File: src/rtl/tt_debias_multi.sv
// tt_debias_multi: multi-lane TRNG debiaser (von Neumann or XOR corrector),
// a bit collector that packs the surviving bits into OUT_W-bit words, and a
// small output FIFO with a valid/ready drain.
// Optional feature macro: TT_HEALTH_EN adds a per-lane repetition-count
// health test. When it is undefined, health_fail is tied to zero.
module tt_debias_multi #(
    parameter int LANES      = 4,
    parameter int OUT_W      = 8,
    parameter int FIFO_DEPTH = 4,
    parameter int REP_LIMIT  = 16
) (
    input  logic                            clk,
    input  logic                            rst_n,
    input  logic                            en,
    input  logic                            mode,
    input  logic                            clear,
    input  logic [LANES-1:0]                raw_in,
    output logic [OUT_W-1:0]                out_data,
    output logic                            out_valid,
    input  logic                            out_ready,
    output logic [$clog2(FIFO_DEPTH):0]     fifo_level,
    output logic                            overflow,
    output logic [LANES-1:0]                health_fail
);

    localparam int LVL_W = $clog2(FIFO_DEPTH) + 1;
    localparam int PTR_W = (FIFO_DEPTH > 1) ? $clog2(FIFO_DEPTH) : 1;
    localparam int CNT_W = $clog2(OUT_W + 1);
    localparam int POS_W = $clog2(2 * OUT_W);

    // Per-lane results of the current edge.
    logic [LANES-1:0] emit_vld;
    logic [LANES-1:0] emit_bit;
    logic [LANES-1:0] lane_ok;

    // ------------------------------------------------------------------
    // Lane pairing and optional health test
    // ------------------------------------------------------------------
    generate
        for (genvar gi = 0; gi < LANES; gi++) begin : g_lane
            logic phase_reg;
            logic first_reg;

            // Phase toggles on every enabled edge; the first bit of a pair is kept.
            always_ff @(posedge clk or negedge rst_n) begin
                if (!rst_n) begin
                    phase_reg <= 1'b0;
                    first_reg <= 1'b0;
                end else if (clear) begin
                    phase_reg <= 1'b0;
                    first_reg <= 1'b0;
                end else if (en) begin
                    phase_reg <= ~phase_reg;
                    if (!phase_reg) begin
                        first_reg <= raw_in[gi];
                    end
                end
            end

            // The pair resolves on the second enabled sample: XOR mode always
            // emits a^b, von Neumann emits a only when the two bits differ.
            assign emit_bit[gi] = mode ? (first_reg ^ raw_in[gi]) : first_reg;
            assign emit_vld[gi] = en & phase_reg & lane_ok[gi] &
                                  (mode | (first_reg ^ raw_in[gi]));

`ifdef TT_HEALTH_EN
            localparam int RC_W = $clog2(REP_LIMIT + 1);
            logic            prev_reg;
            logic            have_prev_reg;
            logic [RC_W-1:0] rep_cnt_reg;
            logic [RC_W-1:0] rep_cnt_next;
            logic            fail_reg;

            // Run length of identical samples, restarting at 1 on any change.
            always_comb begin
                rep_cnt_next = rep_cnt_reg;
                if (!have_prev_reg || (raw_in[gi] != prev_reg)) begin
                    rep_cnt_next = RC_W'(1);
                end else if (rep_cnt_reg != RC_W'(REP_LIMIT)) begin
                    rep_cnt_next = rep_cnt_reg + RC_W'(1);
                end
            end

            // Repetition counter state and the sticky failure flag.
            always_ff @(posedge clk or negedge rst_n) begin
                if (!rst_n) begin
                    prev_reg      <= 1'b0;
                    have_prev_reg <= 1'b0;
                    rep_cnt_reg   <= '0;
                    fail_reg      <= 1'b0;
                end else if (clear) begin
                    prev_reg      <= 1'b0;
                    have_prev_reg <= 1'b0;
                    rep_cnt_reg   <= '0;
                    fail_reg      <= 1'b0;
                end else if (en) begin
                    prev_reg      <= raw_in[gi];
                    have_prev_reg <= 1'b1;
                    rep_cnt_reg   <= rep_cnt_next;
                    if (rep_cnt_next == RC_W'(REP_LIMIT)) begin
                        fail_reg <= 1'b1;
                    end
                end
            end

            assign lane_ok[gi]     = ~fail_reg;
            assign health_fail[gi] = fail_reg;
`else
            assign lane_ok[gi]     = 1'b1;
            assign health_fail[gi] = 1'b0;
`endif
        end
    endgenerate

    // ------------------------------------------------------------------
    // Collector
    // ------------------------------------------------------------------
    logic [OUT_W-1:0]   data_reg;
    logic [OUT_W-1:0]   data_next;
    logic [CNT_W-1:0]   count_reg;
    logic [CNT_W-1:0]   count_next;
    logic [2*OUT_W-1:0] ext;
    logic [POS_W-1:0]   pos;
    logic               word_done;
    logic [OUT_W-1:0]   push_word;

    // Append emitted bits in lane order above the current fill level; the
    // double-width buffer holds the overflow into the next word.
    always_comb begin
        ext = {{OUT_W{1'b0}}, data_reg};
        pos = POS_W'(count_reg);
        for (int l = 0; l < LANES; l++) begin
            if (emit_vld[l]) begin
                ext[pos] = emit_bit[l];
                pos      = pos + POS_W'(1);
            end
        end
        word_done = (pos >= POS_W'(OUT_W));
        push_word = ext[OUT_W-1:0];
        if (word_done) begin
            data_next  = ext[2*OUT_W-1:OUT_W];
            count_next = CNT_W'(pos - POS_W'(OUT_W));
        end else begin
            data_next  = ext[OUT_W-1:0];
            count_next = CNT_W'(pos);
        end
    end

    // Collector fill level and partial word.
    always_ff @(posedge clk or negedge rst_n) begin
        if (!rst_n) begin
            data_reg  <= '0;
            count_reg <= '0;
        end else if (clear) begin
            data_reg  <= '0;
            count_reg <= '0;
        end else begin
            data_reg  <= data_next;
            count_reg <= count_next;
        end
    end

    // ------------------------------------------------------------------
    // Output FIFO
    // ------------------------------------------------------------------
    logic [OUT_W-1:0] mem [FIFO_DEPTH];
    logic [PTR_W-1:0] wr_ptr_reg;
    logic [PTR_W-1:0] rd_ptr_reg;
    logic [LVL_W-1:0] level_reg;
    logic             overflow_reg;
    logic             full;
    logic             pop;
    logic             push_ok;

    assign full    = (level_reg == LVL_W'(FIFO_DEPTH));
    assign pop     = out_valid & out_ready;
    // A simultaneous pop frees the slot, so a push into a full FIFO is
    // accepted in that case.
    assign push_ok = word_done & (~full | pop);

    // Storage; write only on an accepted push.
    always_ff @(posedge clk or negedge rst_n) begin
        if (!rst_n) begin
            for (int i = 0; i < FIFO_DEPTH; i++) begin
                mem[i] <= '0;
            end
        end else if (clear) begin
            for (int i = 0; i < FIFO_DEPTH; i++) begin
                mem[i] <= '0;
            end
        end else if (push_ok) begin
            mem[wr_ptr_reg] <= push_word;
        end
    end

    // Pointers, occupancy and the sticky overflow flag.
    always_ff @(posedge clk or negedge rst_n) begin
        if (!rst_n) begin
            wr_ptr_reg   <= '0;
            rd_ptr_reg   <= '0;
            level_reg    <= '0;
            overflow_reg <= 1'b0;
        end else if (clear) begin
            wr_ptr_reg   <= '0;
            rd_ptr_reg   <= '0;
            level_reg    <= '0;
            overflow_reg <= 1'b0;
        end else begin
            if (push_ok) begin
                wr_ptr_reg <= wr_ptr_reg + PTR_W'(1);
            end
            if (pop) begin
                rd_ptr_reg <= rd_ptr_reg + PTR_W'(1);
            end
            case ({push_ok, pop})
                2'b10:   level_reg <= level_reg + LVL_W'(1);
                2'b01:   level_reg <= level_reg - LVL_W'(1);
                default: level_reg <= level_reg;
            endcase
            if (word_done && full && !pop) begin
                overflow_reg <= 1'b1;
            end
        end
    end

    assign out_valid  = (level_reg != '0);
    assign out_data   = out_valid ? mem[rd_ptr_reg] : '0;
    assign fifo_level = level_reg;
    assign overflow   = overflow_reg;

endmodule

File: config.mk
export PLATFORM = ihp-sg13g2
export DESIGN_NAME = tt_debias_multi
export DESIGN_NICKNAME = d
export VERILOG_FILES = /design/src/rtl/tt_debias_multi.sv
export SDC_FILE = /design/constraint.sdc
export NUM_CORES = 1
export LEC_CHECK = 0
export BUFFER_PORTS_ARGS = -buffer_cell sg13g2_buf_2
export CAP_MARGIN = 20
export CORE_ASPECT_RATIO = 1.5
export CORE_MARGIN = 25
export CORE_UTILIZATION = 56
export CTS_CLUSTER_DIAMETER = 100
export DETAILED_ROUTE_END_ITERATION = 10
export PLACE_DENSITY = 0.82
export SYNTH_ARGS = -nofsm -noshare
export SYNTH_HDL_FRONTEND = slang
export SYNTH_SLANG_ARGS = --single-unit
File: constraint.sdc
create_clock -name clk -period 1.85 [get_ports clk]
set_clock_uncertainty 0.2 [all_clocks]
set_input_delay 0.0925 -clock clk [delete_from_list [all_inputs] [get_ports clk]]
set_output_delay 0.0925 -clock clk [all_outputs]
set_load 0.05 [all_outputs]
File: ihp-sg13g2_excerpts/config.mk
# Excerpt of ihp-sg13g2/config.mk
# The design's config.mk overrides what is set with ?=.
export DONT_USE_CELLS += \
sg13g2_lgcp_1 \
sg13g2_sighold \
sg13g2_slgcp_1 \
sg13g2_dfrbp_2
export IO_PLACER_V ?= Metal2
export IO_PLACER_H ?= Metal3
export CORE_MARGIN ?= 17.5
export PLACE_DENSITY ?= 0.65
export MIN_ROUTING_LAYER    ?= Metal2
export MAX_ROUTING_LAYER    ?= Metal5
File: ihp-sg13g2_excerpts/tech.lef
# Excerpt of ihp-sg13g2/lef/sg13g2_tech.lef
LAYER Metal1
  TYPE ROUTING ;
  DIRECTION HORIZONTAL ;
  PITCH 0.42 ;
  WIDTH 0.16 ;
END Metal1
LAYER Metal2
  TYPE ROUTING ;
  DIRECTION VERTICAL ;
  PITCH 0.48 ;
  WIDTH 0.20 ;
END Metal2
LAYER Metal3
  TYPE ROUTING ;
  DIRECTION HORIZONTAL ;
  PITCH 0.42 ;
  WIDTH 0.20 ;
END Metal3
LAYER Metal4
  TYPE ROUTING ;
  DIRECTION VERTICAL ;
  PITCH 0.48 ;
  WIDTH 0.20 ;
END Metal4
LAYER Metal5
  TYPE ROUTING ;
  DIRECTION HORIZONTAL ;
  PITCH 0.42 ;
  WIDTH 0.20 ;
END Metal5
# Excerpt of ihp-sg13g2/lef/sg13g2_stdcell.lef
SITE CoreSite
  CLASS CORE ;
  SIZE 0.48 BY 3.78 ;
END CoreSite
File: ihp-sg13g2_excerpts/setRC.tcl
# Excerpt of ihp-sg13g2/setRC.tcl
# Resistance in kohm and capacitance in pF, per um of wire. Final timing uses extracted values instead.
set_layer_rc -layer Metal2 -resistance 2.53519E-03 -capacitance 1.69121E-04
set_layer_rc -layer Metal3 -resistance 1.54329E-03 -capacitance 1.82832E-04
set_layer_rc -layer Metal4 -resistance 6.31424E-04 -capacitance 1.66454E-04
set_layer_rc -layer Metal5 -resistance 6.84051E-04 -capacitance 8.57431E-05
set_wire_rc -signal -resistance 2.07259E-03 -capacitance 1.73072E-04
set_wire_rc -clock -resistance 2.48603E-03 -capacitance 1.44812E-04
File: ihp-sg13g2_excerpts/cells.lib
/* Excerpt of the cell library that the flow read, with its values unchanged. It holds, for a
   selection of cell families, the type with the most instances after synthesis (run 1). It also
   covers part of the worst setup path after layout (run 1). Delay tables are given for some arcs of
   that path, cut to the rows and columns near its slews and loads. Of an arc's conditions, only
   those that set its delay on the path are kept. Further tables are examples, with their first few
   index points only. Other cells, attributes and tables are omitted. */
/* ihp-sg13g2/lib/sg13g2_stdcell_typ_1p20V_25C.lib */
library (sg13g2_stdcell_typ_1p20V_25C) {
  delay_model : table_lookup;
  capacitive_load_unit (1,pf);
  leakage_power_unit : "1pW";
  time_unit : "1ns";
  voltage_unit : "1V";
  nom_temperature : 25;
  nom_voltage : 1.2;
  operating_conditions (sg13g2_stdcell_typ_1p20V_25C) {
    process : 1;
    temperature : 25;
    voltage : 1.2;
  }
  power_lut_template (POWER_7x7ds1) {
    variable_1 : input_transition_time;
    variable_2 : total_output_net_capacitance;
  }
  lu_table_template (TIMING_DELAY_7x7ds1) {
    variable_1 : input_net_transition;
    variable_2 : total_output_net_capacitance;
  }
  power_lut_template (passive_POWER_7x1ds1) {
    variable_1 : input_transition_time;
  }
  cell (sg13g2_a221oi_1) {
    area : 14.5152;
    pin (Y) {
      direction : "output";
      function : "!((A1*A2)+(B1*B2)+C1)";
      max_capacitance : 0.3;
      timing () {
        related_pin : "A1";
        timing_sense : negative_unate;
        timing_type : combinational;
        when : "(A2 * B1 * !B2 * !C1)";
        cell_rise (TIMING_DELAY_7x7ds1) {
          index_1 ("0.0186, 0.0966");
          index_2 ("0.001, 0.0234");
          values ( \
            "0.10679, 0.30735", \
            "0.135137, 0.3378" \
          );
        }
      }
    }
    pin (A1) {
      direction : "input";
      capacitance : 0.00296655;
    }
    pin (A2) {
      direction : "input";
      capacitance : 0.00300247;
    }
    pin (B1) {
      direction : "input";
      capacitance : 0.00292453;
    }
    pin (B2) {
      direction : "input";
      capacitance : 0.00302059;
    }
    pin (C1) {
      direction : "input";
      capacitance : 0.0028559;
    }
  }
  cell (sg13g2_buf_8) {
    area : 23.5872;
    pin (X) {
      direction : "output";
      function : "A";
      max_capacitance : 2.4;
      timing () {
        related_pin : "A";
        timing_sense : positive_unate;
        timing_type : combinational;
        cell_fall (TIMING_DELAY_7x7ds1) {
          index_1 ("0.0186, 0.0966");
          index_2 ("0.001, 0.1872");
          values ( \
            "0.0630408, 0.128584", \
            "0.100198, 0.166951" \
          );
        }
      }
    }
    pin (A) {
      direction : "input";
      capacitance : 0.00856578;
    }
  }
  cell (sg13g2_dfrbpq_1) {
    area : 48.9888;
    cell_leakage_power : 510.516;
    pin (Q) {
      direction : "output";
      function : "IQ";
      max_capacitance : 0.3;
    }
    pin (CLK) {
      direction : "input";
      capacitance : 0.00276968;
      internal_power () {
        rise_power (passive_POWER_7x1ds1) {
          index_1 ("0.0186, 0.0966, 0.174");
          values ( \
            "0.0110468, 0.0106605, 0.0106869" \
          );
        }
      }
    }
    pin (D) {
      direction : "input";
      capacitance : 0.00141962;
    }
    pin (RESET_B) {
      direction : "input";
      capacitance : 0.00508666;
    }
    ff (IQ,IQN) {
      clear : "RESET_B'";
      clocked_on : "CLK";
      next_state : "D";
    }
  }
  cell (sg13g2_nor2_1) {
    area : 7.2576;
    cell_leakage_power : 82.9235;
    pin (Y) {
      direction : "output";
      function : "!(A+B)";
      max_capacitance : 0.3;
    }
    pin (A) {
      direction : "input";
      capacitance : 0.00304068;
    }
    pin (B) {
      direction : "input";
      capacitance : 0.00291906;
    }
  }
  cell (sg13g2_nor3_1) {
    area : 9.072;
    pin (Y) {
      direction : "output";
      function : "!(A+B+C)";
      max_capacitance : 0.3;
      timing () {
        related_pin : "A";
        timing_sense : negative_unate;
        timing_type : combinational;
        cell_fall (TIMING_DELAY_7x7ds1) {
          index_1 ("0.174, 0.3294");
          index_2 ("0.001, 0.0234, 0.039");
          values ( \
            "0.0774816, 0.161785, 0.203353", \
            "0.102843, 0.216692, 0.26917" \
          );
        }
      }
    }
    pin (A) {
      direction : "input";
      capacitance : 0.00301098;
    }
    pin (B) {
      direction : "input";
      capacitance : 0.00302226;
    }
    pin (C) {
      direction : "input";
      capacitance : 0.00289876;
    }
  }
  cell (sg13g2_o21ai_1) {
    area : 9.072;
    cell_leakage_power : 126.64;
    pin (Y) {
      direction : "output";
      function : "!((A1+A2)*B1)";
      max_capacitance : 0.3;
      internal_power () {
        related_pin : "B1";
        rise_power (POWER_7x7ds1) {
          index_1 ("0.0186, 0.0966");
          index_2 ("0.001, 0.0234");
          values ( \
            "0.00172614, 0.00224959", \
            "0.00156982, 0.00200902" \
          );
        }
      }
    }
    pin (A1) {
      direction : "input";
      capacitance : 0.00337155;
    }
    pin (A2) {
      direction : "input";
      capacitance : 0.0033406;
    }
    pin (B1) {
      direction : "input";
      capacitance : 0.00320963;
    }
  }
  cell (sg13g2_xnor2_1) {
    area : 14.5152;
    pin (Y) {
      direction : "output";
      function : "!(A^B)";
      max_capacitance : 0.3;
      timing () {
        related_pin : "A";
        timing_sense : positive_unate;
        timing_type : combinational;
        when : "B";
        cell_fall (TIMING_DELAY_7x7ds1) {
          index_1 ("0.0186, 0.0966");
          index_2 ("0.001, 0.0234, 0.039");
          values ( \
            "0.071193, 0.16795, 0.232227", \
            "0.106734, 0.203694, 0.26812" \
          );
        }
      }
    }
    pin (A) {
      direction : "input";
      capacitance : 0.00562179;
    }
    pin (B) {
      direction : "input";
      capacitance : 0.00508831;
    }
  }
}
=== After elaboration in Yosys (flattened, before gate mapping) ===
Cells that the tools add are included.

* Bits in registers: 60
* Bits in latches: 0
* Bits in writable memories: 0
* Bits in read-only memories: 0
* Input bits: 10
* Output and inout bits: 17
* Memories kept: 0

* Add/sub/neg operators: 9
* $mul: 0
* Divide/modulo/power cells: 0
* Magnitude comparators: 12
* Eq/ne operators: 7
* Shift-type cells: 0
* Mux-type cells: 65
* Bitwise logic cells: 26
* Reduce and logical (&&, ||, !) cells: 18

{| class="wikitable"
|+ Operators by type and width
! operator !! number
|-
| $bwmux 16 || 4
|-
| $mux 16 || 4
|-
| $mux 32 || 2
|-
| $mux 8 || 6
|-
| $bwmux 32 || 1
|-
| $mux 1 || 30
|-
| $mux 4 || 6
|-
| $lt 4x5->1 const B || 4
|-
| $add 4x1->4 const B || 4
|-
| $bmux 8 s2 || 1
|-
| $demux 1 s4 || 4
|-
| $demux 8 s2 || 1
|-
| $ge 4x1->1 const B || 4
|-
| $and 1x1->1 || 10
|-
| $mux 2 || 4
|-
| $ne 2x2->1 const B || 4
|-
| $reduce_and 2->1 || 4
|-
| $reduce_bool 2->1 || 4
|-
| $logic_and 1x1->1 || 7
|-
| $ge 3x3->1 const B || 2
|-
| $not 2->3 || 2
|-
| $pmux 3 s2 || 1
|-
| $reduce_bool 3->1 || 2
|-
| $not 1->1 || 5
|-
| other kinds (13) || 21
|}

=== Depth between registers and ports, before layout ===
Gate-level depths: netlist (run 1).

* Word-level depth: 17
* Depth in mapped cells: 14
* Gate-level depth less buffers: 8

=== Worst setup path after synthesis (run 1) ===
OpenSTA, ideal clock, no wires.

* Path kind: reg2reg
* From: register g_lane[1].first_reg
* To: register mem[27] (netlist bit)
* Arrival: 1.482 ns
* Required time: 1.523 ns
* Slack: 0.042 ns
* Cell stages (with the launch flop): 12
* Path buffers: 3
* Clock period less this slack: 1.808 ns
* Path through: dfrbpq_1 -> xnor2_1 -> a21o_2 -> buf_8 -> a21oi_2 -> a221oi_1 -> a21o_2 -> buf_8 -> a21oi_2 -> or4_1 -> buf_4 -> o21ai_1

* Word-level cells in the longest chain between the ends: 15

{| class="wikitable"
|+ Ends and longest elaborated chain
! what !! RTL line !! RTL
|-
| start, declared || 42 || <nowiki>logic first_reg;</nowiki>
|-
| start signal, assigned || 55 || <nowiki>first_reg <= raw_in[gi];</nowiki>
|-
| $xor 1x1->1 || 62, 64 ||
|-
| $or 1x1->1 || 64 || <nowiki>(mode | (first_reg ^ raw_in[gi]));</nowiki>
|-
| $and 1x1->1 || 63 || <nowiki>assign emit_vld[gi] = en & phase_reg & lane_ok[gi] &</nowiki>
|-
| $mux 4 || 133 || <nowiki>if (emit_vld[l]) begin</nowiki>
|-
| $add 4x1->4, or another cell as far along || 135 || <nowiki>pos = pos + POS_W'(1);</nowiki>
|-
| $mux 4 / $logic_and 1x1->1 (equally long branches) || 133, 134 ||
|-
| $lt 4x5->1 (not written as such), or another cell as far along || 134 || <nowiki>ext[pos] = emit_bit[l];</nowiki>
|-
| $logic_and 1x1->1 (not written as such) / $demux 1 s4 (equally long branches) || 134 ||
|-
| $mux 1 (not written as such) / $bwmux 16 (equally long branches) || 134 ||
|-
| $demux 1 s4 / $mux 16 (equally long branches) || 134, 133 ||
|-
| $bwmux 16 || 134 ||
|-
| $mux 16 || 133 ||
|-
| $bwmux 32 || 192 || <nowiki>mem[wr_ptr_reg] <= push_word;</nowiki>
|-
| $mux 32 || 191 || <nowiki>end else if (push_ok) begin</nowiki>
|-
| $mux 32 || 187 || <nowiki>end else if (clear) begin</nowiki>
|-
| end signal, assigned by index || 192 ||
|-
| end, declared || 166 || <nowiki>logic [OUT_W-1:0] mem [FIFO_DEPTH];</nowiki>
|}

Parallel ways exist; a longest one is shown, timed or not. The select of a mux whose other input is x is not followed.
A chain may end at the register's enable or synchronous reset.

=== Worst setup path in the final report (run 1) ===
* From: register g_lane[0].first_reg
* To: register mem[27] (netlist bit)

* Word-level cells in the longest chain between the ends: 17

{| class="wikitable"
|+ Ends and longest elaborated chain
! what !! RTL line
|-
| start, declared || 42
|-
| start signal, assigned || 55
|-
| $xor 1x1->1 || 62, 64
|-
| $or 1x1->1 || 64
|-
| $and 1x1->1 || 63
|-
| $mux 4 || 133
|-
| $add 4x1->4, or another cell as far along || 135
|-
| $mux 4 / $logic_and 1x1->1 (equally long branches) || 133, 134
|-
| $add 4x1->4, or another cell as far along || 135
|-
| $mux 4, or another cell as far along || 133
|-
| $lt 4x5->1 (not written as such), or another cell as far along || 134
|-
| $logic_and 1x1->1 (not written as such), or another cell as far along || 134
|-
| $mux 1 (not written as such) / $bwmux 16 (equally long branches) || 134
|-
| $demux 1 s4 / $mux 16 (equally long branches) || 134, 133
|-
| $bwmux 16 || 134
|-
| $mux 16 || 133
|-
| $bwmux 32 || 192
|-
| $mux 32 || 191
|-
| $mux 32 || 187
|}

Parallel ways exist; a longest one is shown, timed or not. The select of a mux whose other input is x is not followed.

=== The excerpt's cells in the synthesized netlist (run 1) ===
{| class="wikitable"
|+ Instances and area
! cell !! number !! total area (µm²)
|-
| dfrbpq_1 || 59 || 2890.3
|-
| o21ai_1 || 54 || 489.9
|-
| nor2_1 || 45 || 326.6
|-
| xnor2_1 || 21 || 304.8
|-
| a221oi_1 || 19 || 275.8
|-
| nor3_1 || 17 || 154.2
|-
| buf_8 || 4 || 94.3
|-
| types not in the excerpt (32) || 305 || 3281.9
|-
| total || 524 || 7817.9
|}

=== Cell delays on the worst setup path of the routed design (run 1) ===
With extracted wires. A load is pins plus wire; the timer also models wire resistance, so a delay can differ from the table's value at that load.

* Path kind: reg2reg
* Launch clock arrival: 0.2932 ns

{| class="wikitable"
|+ Arc by arc
! cell !! pins !! transitions !! wire delay to the input (ns) !! input transition (ns) !! output load (pF) !! cell delay (ns)
|-
| dfrbpq_1 || CLK -> Q || rise -> rise || 0.0000 || 0.0271 || 0.0103 || 0.1875
|-
| xnor2_1 || A -> Y || rise -> rise || 0.0001 || 0.0513 || 0.0204 || 0.1818
|-
| a21oi_2 || A2 -> Y || rise -> fall || 0.0003 || 0.1917 || 0.0098 || 0.1132
|-
| buf_8 || A -> X || fall -> fall || 0.0001 || 0.0657 || 0.0483 || 0.1021
|-
| xnor2_1 || A -> Y || fall -> fall || 0.0009 || 0.0337 || 0.0232 || 0.1737
|-
| buf_2 || A -> X || fall -> fall || 0.0004 || 0.1488 || 0.0139 || 0.1314
|-
| a221oi_1 || A1 -> Y || fall -> rise || 0.0001 || 0.0374 || 0.0132 || 0.2230
|-
| nor3_1 || A -> Y || rise -> fall || 0.0001 || 0.2320 || 0.0036 || 0.0979
|-
| or4_1 || C -> X || fall -> fall || 0.0000 || 0.0649 || 0.0287 || 0.2825
|-
| o21ai_1 || A1 -> Y || fall -> rise || 0.0005 || 0.1194 || 0.0060 || 0.1370
|}

* Arrival: 1.9258 ns
* Required time: 1.7986 ns
* Slack: -0.1272 ns

==> impl_metrics.yaml, run 1 <==
layout:
  final_util_pct: 73.4
  areaGrowthSynthToFinish_pct: 26.0
  fill_cells: 584
  final_common_cell: "buf_1"
  num_antenna_cells: 0
  largest_reg_flops: 32
  nets: 670
  layout_common_cells: "buf_1, dfrbpq_1, o21ai_1, buf_2, nor2_1"
  drive_gt1_share_pct: 20.4
detailed_routing:
  drt_iter0_markers: 441
  wl_per_cell_um: 28.0
  ant_nets: 0
  drc: 0
  finalWirelength_um: 18500
  drt-pass1-iter-count: 4
  via_count: 4616
  via_per_inst: 6.96
yosys:
  yosys_warnings: 1
  ys_seq_area_share_pct: 37.0
  synth_top_area_share_pct: 37.0
  synth_ff_type: "dfrbpq_1"
  syn_avg_cell_area_um2: 14.9
  syn_area_um2: 7820
  syn_inst: 524
  yosysTopAreaCell: "dfrbpq_1"
  ys_ff_latch: 59
  ys_types: 39
  synth.area.top_cells: "dfrbpq_1, o21ai_1, a21oi_1"
critical_path:
  slowest_stage: "or4_1"
  required_ps: 1800
  max_stage_delay_ps: 280
  cp_data_arrival_time_ps: 1930
  crit_path_max_fanout: 8
  end_kind: "register"
  crit_path_start_kind: "register"
  cpMostUsedCell: "xnor2_1"
  r2r-start: "g_lane[0].first_reg"
  ff2ff_path_depth: 9
  worstPathCellList: "xnor2_1 > a21oi_2 > buf_8 > xnor2_1 > buf_2 > a221oi_1 > nor3_1 > or4_1 > o21ai_1"
  criticalPathCategory: "reg -> reg"
  worstReg2RegEnd: "mem[27]"
  endpoint: "mem[27]"
  critPathLaunch: "g_lane[0].first_reg"
  rrSetupSlack_ps: -130
timing:
  worst_pin_slew_ps: 291
  rsz0062_at_grt: "true"
  hold_viol: 0
  finalWorstSetupSlack_ps: -127
  drv_fanout: 1
  finalSetupViolCount: 41
  period_needed_ps: 1980
  fmax_ghz: 0.506
  post-route-period-util_pct: 107
  slew_headroom_pct: 88.4
  slew_violations: 0
global_route:
  grt-ovfl-total: 0
  grt_util_all_layers_pct: 8.65
  antenna_found_initial: 0
  grt_pass1_vias: 4314
  grt_pass1_wl_um: 28300
  grt_max_degree: 17
cts:
  clk_pin_slew_ps: 30
  clock-sinks: 59
  cts_buffer_depth: 2
  clockRootBuffer: "buf_8"
  tritoncts: "done"
  ctsHtreeMaxLevel: 4
  cts_buffers: 17
  clk_latency_ps: 290
pwr:
  p_total_uw: 4130
  max-vdd-ir-drop_mv: 5.35
  leakage_uw: 0.304
  power.density_nw_per_um2: 420
floorplanning:
  die_w_um: 146
  pin_count: 27
  core_um2: 13400
  design.die.area_um2: 28500
  die_y_um: 195
  rows: 37
  taps: 0
  start_util_pct: 58.2
placed_design:
  port_buffers: 22
  dp_hpwl_um: 13400
  routabilityCongestion: 0.516
flow_run:
  max_cap_violations: 0
outcome:
  run_status: "complete, but fails checks"
  violations: "fanout limit, setup timing"
hold_path:
  min_path_type: "reg -> reg"
## cells in the mapped netlist, types with 12 or more instances
| library cell | number |
|---|---|
| nor3_1 | 17 |
| a21oi_1 | 44 |
| buf_4 | 12 |
| buf_1 | 28 |
| nor2_1 | 45 |
| nand3_1 | 21 |
| and2_1 | 20 |
| nand2_1 | 34 |
| buf_2 | 15 |
| dfrbpq_1 | 59 |
| o21ai_1 | 54 |
| a221oi_1 | 19 |
| xnor2_1 | 21 |
| nor2b_1 | 20 |
| mux2_1 | 15 |
## logic make-up (layout without fill, tap and decap cells)
family / count (synthesis) / count (layout) / share of synthesized area (%)
AND/OR/NAND/NOR: 204 / 204 / 23.4
AO/OA/AOI/OAI: 142 / 142 / 18.9
buffers and inverters: 70 / 206 / 8.63
flip-flops: 59 / 59 / 37.0
XOR/XNOR: 25 / 25 / 4.64
multiplexers: 23 / 23 / 7.38
other: 1 / 4 / 0.0928
## layout make-up
class                           instances  area [um^2]  area share, %
Tie cell                                4         29.0          0.295
Sequential cell                        59         2890           29.4
Clock inverter                          5         27.2          0.276
Multi-Input combinational cell        394         4390           44.6
Clock buffer                           17          749           7.61
Timing Repair Buffer                  173         1700           17.2
Inverter                               11         67.1          0.681
## how the worst min path moves through the flow
| stage | slack, ps | from | cells past startpoint | to |
|---|---|---|---|---|
| 2_1_floorplan | -10 | rst_n | 0 | count_reg[0] |
| 4_1_cts | 90 | mem[12] | 2 | mem[12] |
| 3_3_place_gp | 70 | mem[9] | 2 | mem[9] |
| 3_5_place_dp | 80 | clear | 2 | fifo_level[1] |
| 5_1_grt | 100 | mem[9] | 2 | mem[9] |
| 6_report | 90 | mem[9] | 2 | mem[9] |
## metal layers
metal   vias up  GRT usage (%)  wire (um)
Metal5        -              0          8
Metal3      287           10.3       6270
Metal2     2154           24.9      10300
Metal1     2171              -          -
Metal4        4           1.15       1930
## power breakdown
group / switching [uW] / internal (uW)
clock: 490 / 1300
combinational: 330 / 236
sequential: 12.8 / 1770
total: 834 / 3300
## what timing repair did
item | in CTS | in global routing
gates resized for setup | 13 | 53
endpoints found under the hold margin | 27 | 0
pin swaps | 20 | 32
setup endpoints to repair | 41 | 45
hold buffers | 8 | 0
setup buffers | 12 | 15
## worst max-delay path: cells and delay by family (launching register included)
family          cells  cell delay (ps)
compound gates      3              470
simple gates        2              380
xor+xnor            2              350
buf+inv             2              230
flops               1              190
## metrics by stage
| stage | cell area, um^2 | std cells | hold WS, ps | setup WS, ps | setup TNS (ps) |
|---|---|---|---|---|---|
| 2_1_floorplan | 7840 | 527 | -10.5 | 41.7 | 0 |
| 3_3_place_gp | 8460 | 608 | 72.2 | -43.2 | -291 |
| 3_5_place_dp | 8460 | 608 | 81.0 | -121 | -1970 |
| 4_1_cts | 9510 | 650 | 88.7 | -16.6 | -84.5 |
| 5_1_grt | 9850 | 663 | 101 | -212 | -6450 |
| 6_report | 9850 | 663 | 85.6 | -127 | -2350 |
No activity file was read; power rests on OpenSTA's default activity.
==> run 2: changes to the inputs <==
--- a/constraint.sdc
+++ b/constraint.sdc
@@ -3,3 +3,3 @@
 set_input_delay 0.0925 -clock clk [delete_from_list [all_inputs] [get_ports clk]]
 set_output_delay 0.0925 -clock clk [all_outputs]
-set_load 0.05 [all_outputs]
+set_load 0.005 [all_outputs]
==> impl_metrics.yaml, run 2 (synthesis gave the netlist of run 1 again) <==
outcome:
  run_status: "complete, but fails checks"
  violations: "fanout limit, setup timing"
cts:
  clk_latency_ps: 290
  clock-sinks: 59
  cts_buffer_depth: 2
  tritoncts: "done"
  ctsHtreeMaxLevel: 4
  clockRootBuffer: "buf_8"
  cts_buffers: 17
  clk_pin_slew_ps: 30
layout:
  nets: 715
  final_util_pct: 78.1
  final_common_cell: "buf_1"
  largest_reg_flops: 32
  layout_common_cells: "buf_1, buf_2, dfrbpq_1, o21ai_1, nor2_1"
  num_antenna_cells: 0
  drive_gt1_share_pct: 23.9
  areaGrowthSynthToFinish_pct: 34.1
global_route:
  grt_util_all_layers_pct: 8.73
  grt_max_degree: 17
  antenna_found_initial: 0
  grt-ovfl-total: 0
  grt_pass1_wl_um: 28600
  grt_pass1_vias: 4313
critical_path:
  endpoint: "mem[27]"
  r2r-start: "g_lane[0].first_reg"
  criticalPathCategory: "reg -> reg"
  required_ps: 1800
  end_kind: "register"
  crit_path_max_fanout: 5
  worstReg2RegEnd: "mem[27]"
  ff2ff_path_depth: 11
  cp_data_arrival_time_ps: 2020
  critPathLaunch: "g_lane[0].first_reg"
  rrSetupSlack_ps: -220
  crit_path_start_kind: "register"
floorplanning:
  core_um2: 13400
  rows: 37
  start_util_pct: 58.2
  pin_count: 27
  design.die.area_um2: 28500
  die_y_um: 195
  taps: 0
  die_w_um: 146
timing:
  fmax_ghz: 0.484
  rsz0062_at_grt: "true"
  slew_headroom_pct: 87.5
  hold_viol: 0
  finalWorstSetupSlack_ps: -218
  period_needed_ps: 2070
  finalSetupViolCount: 47
  drv_fanout: 1
  setup-tns-final_ps: -5720
  post-route-period-util_pct: 112
  slew_violations: 0
  worst_pin_slew_ps: 314
hold_path:
  hold_depth: 4
  min_path_type: "in -> reg"
detailed_routing:
  drc: 0
  finalWirelength_um: 22100
  wl_per_cell_um: 31.2
  drt_iter0_markers: 703
  via_count: 5211
  drt-pass1-iter-count: 5
  ant_nets: 0
  via_per_inst: 7.36
pwr:
  power.density_nw_per_um2: 403
  max-vdd-ir-drop_mv: 3.47
  leakage_uw: 0.287
flow_run:
  max_cap_violations: 0
placed_design:
  dp_hpwl_um: 13000
  port_buffers: 22
  routabilityCongestion: 0.543
[run 2: cell count changes in the layout (fill, tap and decap cells not counted), moves of 2 or more]
cell | previous run | this run
nor3_1 | 16 | 12
a21oi_1 | 30 | 24
buf_1 | 94 | 119
dfrbpq_2 | 1 | 3
buf_2 | 52 | 62
nor3_2 | 1 | 5
buf_8 | 16 | 25
dfrbpq_1 | 58 | 56
a21oi_2 | 18 | 24
buf_16 | 16 | 18
[run 2: how the worst min path moves through the flow]
stage	to	startpoint
floorplan	count_reg[0]	rst_n
global placement	mem[8]	mem[8]
detailed placement	mem[14]	mem[14]
CTS	g_lane[1].first_reg	raw_in[1]
global route	g_lane[1].first_reg	raw_in[1]
finish	g_lane[1].first_reg	raw_in[1]
[run 2: final cells by class]
cell class                 count  area, um^2
fill                         484        2940
timing repair buffer         218        2260
clock inverter                 5        27.2
multi-input combinational    394        4460
inverter                      11        67.1
sequential                    59        2900
tie                            4        29.0
clock buffer                  17         749
[run 2: timing repair]
item / 4_1_cts / 5_1_grt
setup buffers: 23 / 49
pin swaps: 25 / 59
gates resized for setup: 16 / 93
endpoints found under the hold margin: 27 / 0
endpoints found under the setup margin: 43 / 46
hold buffers: 7 / 0
[run 2: metal layers]
| layer | global-route usage, % | wire length [um] |
|---|---|---|
| Metal2 | 24.5 | 10900 |
| Metal3 | 10.4 | 7190 |
| Metal4 | 1.88 | 3930 |
| Metal5 | 0 | 75 |
[run 2: critical path, cell delays in order (launching register included)]
cell,delay (ps)
dfrbpq_2,180
xnor2_1,140
a21o_2,210
nor4_2,220
a221oi_1,110
buf_2,110
nand3_1,50
buf_4,130
buf_8,80
a21oi_2,60
or4_1,290
o21ai_1,140
[run 2: power breakdown]
| group | internal [uW] | switching, uW | total, uW |
|---|---|---|---|
| Combinational | 270 | 369 | 640 |
| Clock | 1300 | 505 | 1800 |
| Sequential | 1770 | 12.8 | 1780 |
[run 2: per-stage QoR]
step | cell area (um^2) | cells | hold WS (ps) | worst slack, ps | power (uW)
detailed placement | 8440 | 608 | 78.9 | -108 | 2280
floorplan | 7840 | 527 | -10.5 | 41.7 | 2110
global route | 10500 | 708 | 39.5 | -262 | 4330
finish | 10500 | 708 | 13.5 | -218 | 4220
CTS | 9610 | 660 | 8.11 | 1.55 | 4100
global placement | 8440 | 608 | 73.7 | -21.3 | 2260
==> run 3: changes to the inputs <==
GPL_TIMING_DRIVEN = 0   (was default)
==> impl_metrics.yaml, run 3 (synthesis gave the netlist of run 1 again) <==
floorplanning:
  die_y_um: 195
  rows: 37
  pin_count: 27
  taps: 0
  core_um2: 13400
  start_util_pct: 58.2
  design.die.area_um2: 28500
  die_w_um: 146
timing:
  finalSetupViolCount: 45
  finalWorstSetupSlack_ps: -268
  slew_headroom_pct: 86.7
  hold_viol: 0
  fmax_ghz: 0.472
  rsz0062_at_grt: "true"
  period_needed_ps: 2120
  drv_fanout: 1
  worst_pin_slew_ps: 334
  slew_violations: 0
  post-route-period-util_pct: 114
layout:
  largest_reg_flops: 32
  layout_common_cells: "buf_1, dfrbpq_1, buf_2, o21ai_1, nor2_1"
  num_antenna_cells: 0
  fill_cells: 479
  drive_gt1_share_pct: 24.8
  areaGrowthSynthToFinish_pct: 34.5
  final_common_cell: "buf_1"
  nets: 705
detailed_routing:
  wl_per_cell_um: 32.4
  drt_iter0_markers: 546
  via_count: 5081
  finalWirelength_um: 22600
  drt-pass1-iter-count: 4
  ant_nets: 0
  via_per_inst: 7.28
  drc: 0
critical_path:
  required_ps: 1810
  crit_path_max_fanout: 8
  end_kind: "register"
  cp_data_arrival_time_ps: 2080
  criticalPathCategory: "reg -> reg"
  crit_path_start_kind: "register"
flow_run:
  max_cap_violations: 0
pwr:
  p_sw_share_pct: 21.4
  power.share.clock_pct: 42.6
  pwr-share-seq_pct: 41.9
  comb_power_share_pct: 15.5
  p_switching_uw: 906
  leakage_uw: 0.287
  internal-power_uw: 3340
  p_total_uw: 4250
  max-vdd-ir-drop_mv: 29.2
  power.density_nw_per_um2: 404
cts:
  cts_buffer_depth: 2
  cts_buffers: 17
  clock-sinks: 59
  clockRootBuffer: "buf_8"
  clk_pin_slew_ps: 30
  tritoncts: "done"
  clk_latency_ps: 300
  ctsHtreeMaxLevel: 4
global_route:
  grt_pass1_wl_um: 33000
  grt_max_degree: 17
  antenna_found_initial: 0
  grt_pass1_vias: 4620
  grt_util_all_layers_pct: 10.4
  grt-ovfl-total: 0
placed_design:
  dp_hpwl_um: 14500
  routabilityCongestion: 0.481
  dp_slack_ps: -550
  port_buffers: 19
hold_path:
  min_path_type: "in -> async"
outcome:
  run_status: "complete, but fails checks"
  violations: "fanout limit, setup timing"
[run 3: power groups by stage]
stage	Sequential, uW	Combinational (uW)	Clock (uW)
floorplan	1790	316	0
global placement	1790	419	0
detailed placement	1790	462	0
CTS	1780	572	1810
global route	1780	691	1870
finish	1780	658	1810
[run 3: final cells by class]
| type | count | area [um^2] | area share [%] |
|---|---|---|---|
| Buffer | 54 | 657 | 6.24 |
| Sequential cell | 59 | 2900 | 27.5 |
| Multi-Input combinational cell | 394 | 4490 | 42.7 |
| Clock inverter | 5 | 27.2 | 0.259 |
| Timing Repair Buffer | 154 | 1600 | 15.2 |
| Inverter | 11 | 67.1 | 0.638 |
| Tie cell | 4 | 29.0 | 0.276 |
| Clock buffer | 17 | 749 | 7.12 |
[run 3: path summary, 6_finish.rpt]
check	from	end	slack [ps]	depth (start not counted)
setup / recovery	g_lane[0].first_reg	mem[27]	-270	13
hold / removal	rst_n	g_lane[0].first_reg	6	2
setup reg to reg	g_lane[0].first_reg	mem[27]	-270	13
hold reg to reg	mem[9]	mem[9]	90	2
max in group asynchronous	rst_n	count_reg[2]	870	4
min in group clk	en	g_lane[2].first_reg	70	5
[run 3: per-layer routing]
layer | GRT usage (%) | vias up | wire length (um)
Metal5 | 0 | - | 45
Metal4 | 3.96 | 18 | 4030
Metal3 | 11.8 | 469 | 7410
Metal2 | 28.2 | 2341 | 11100
Metal1 | - | 2253 | -
[run 3: what timing repair did]
action,CTS,global route
endpoints found under the setup margin,48,50
endpoints found under the hold margin,17,0
hold buffers,10,0
pin swaps,46,30
setup buffers,61,22
resized for setup,94,30
gates cloned,0,0
[run 3: per-stage QoR]
stage / instances / utilization, % / TNS, ps / hold WS [ps] / cell area (um^2)
global placement: 546 / 59.7 / -7100 / 72.5 / 8010
finish: 698 / 78.3 / -7730 / 5.79 / 10500
detailed placement: 589 / 62.0 / -19620 / 77.9 / 8320
CTS: 677 / 75.8 / -2300 / 14.2 / 10200
floorplan: 527 / - / 0 / -10.5 / 7840
global route: 698 / 78.3 / -10730 / 32.6 / 10500
[run 3: critical path, stage by stage (launching register included)]
cell and delay, ps:
dfrbpq_2 190, xnor2_1 160, a21oi_1 110, buf_4 120
buf_16 80, buf_2 100, buf_8 100, nand3_1 130
o21ai_1 170, xnor2_1 160, nor3_1 60, or4_1 220
buf_8 100, o21ai_1 90
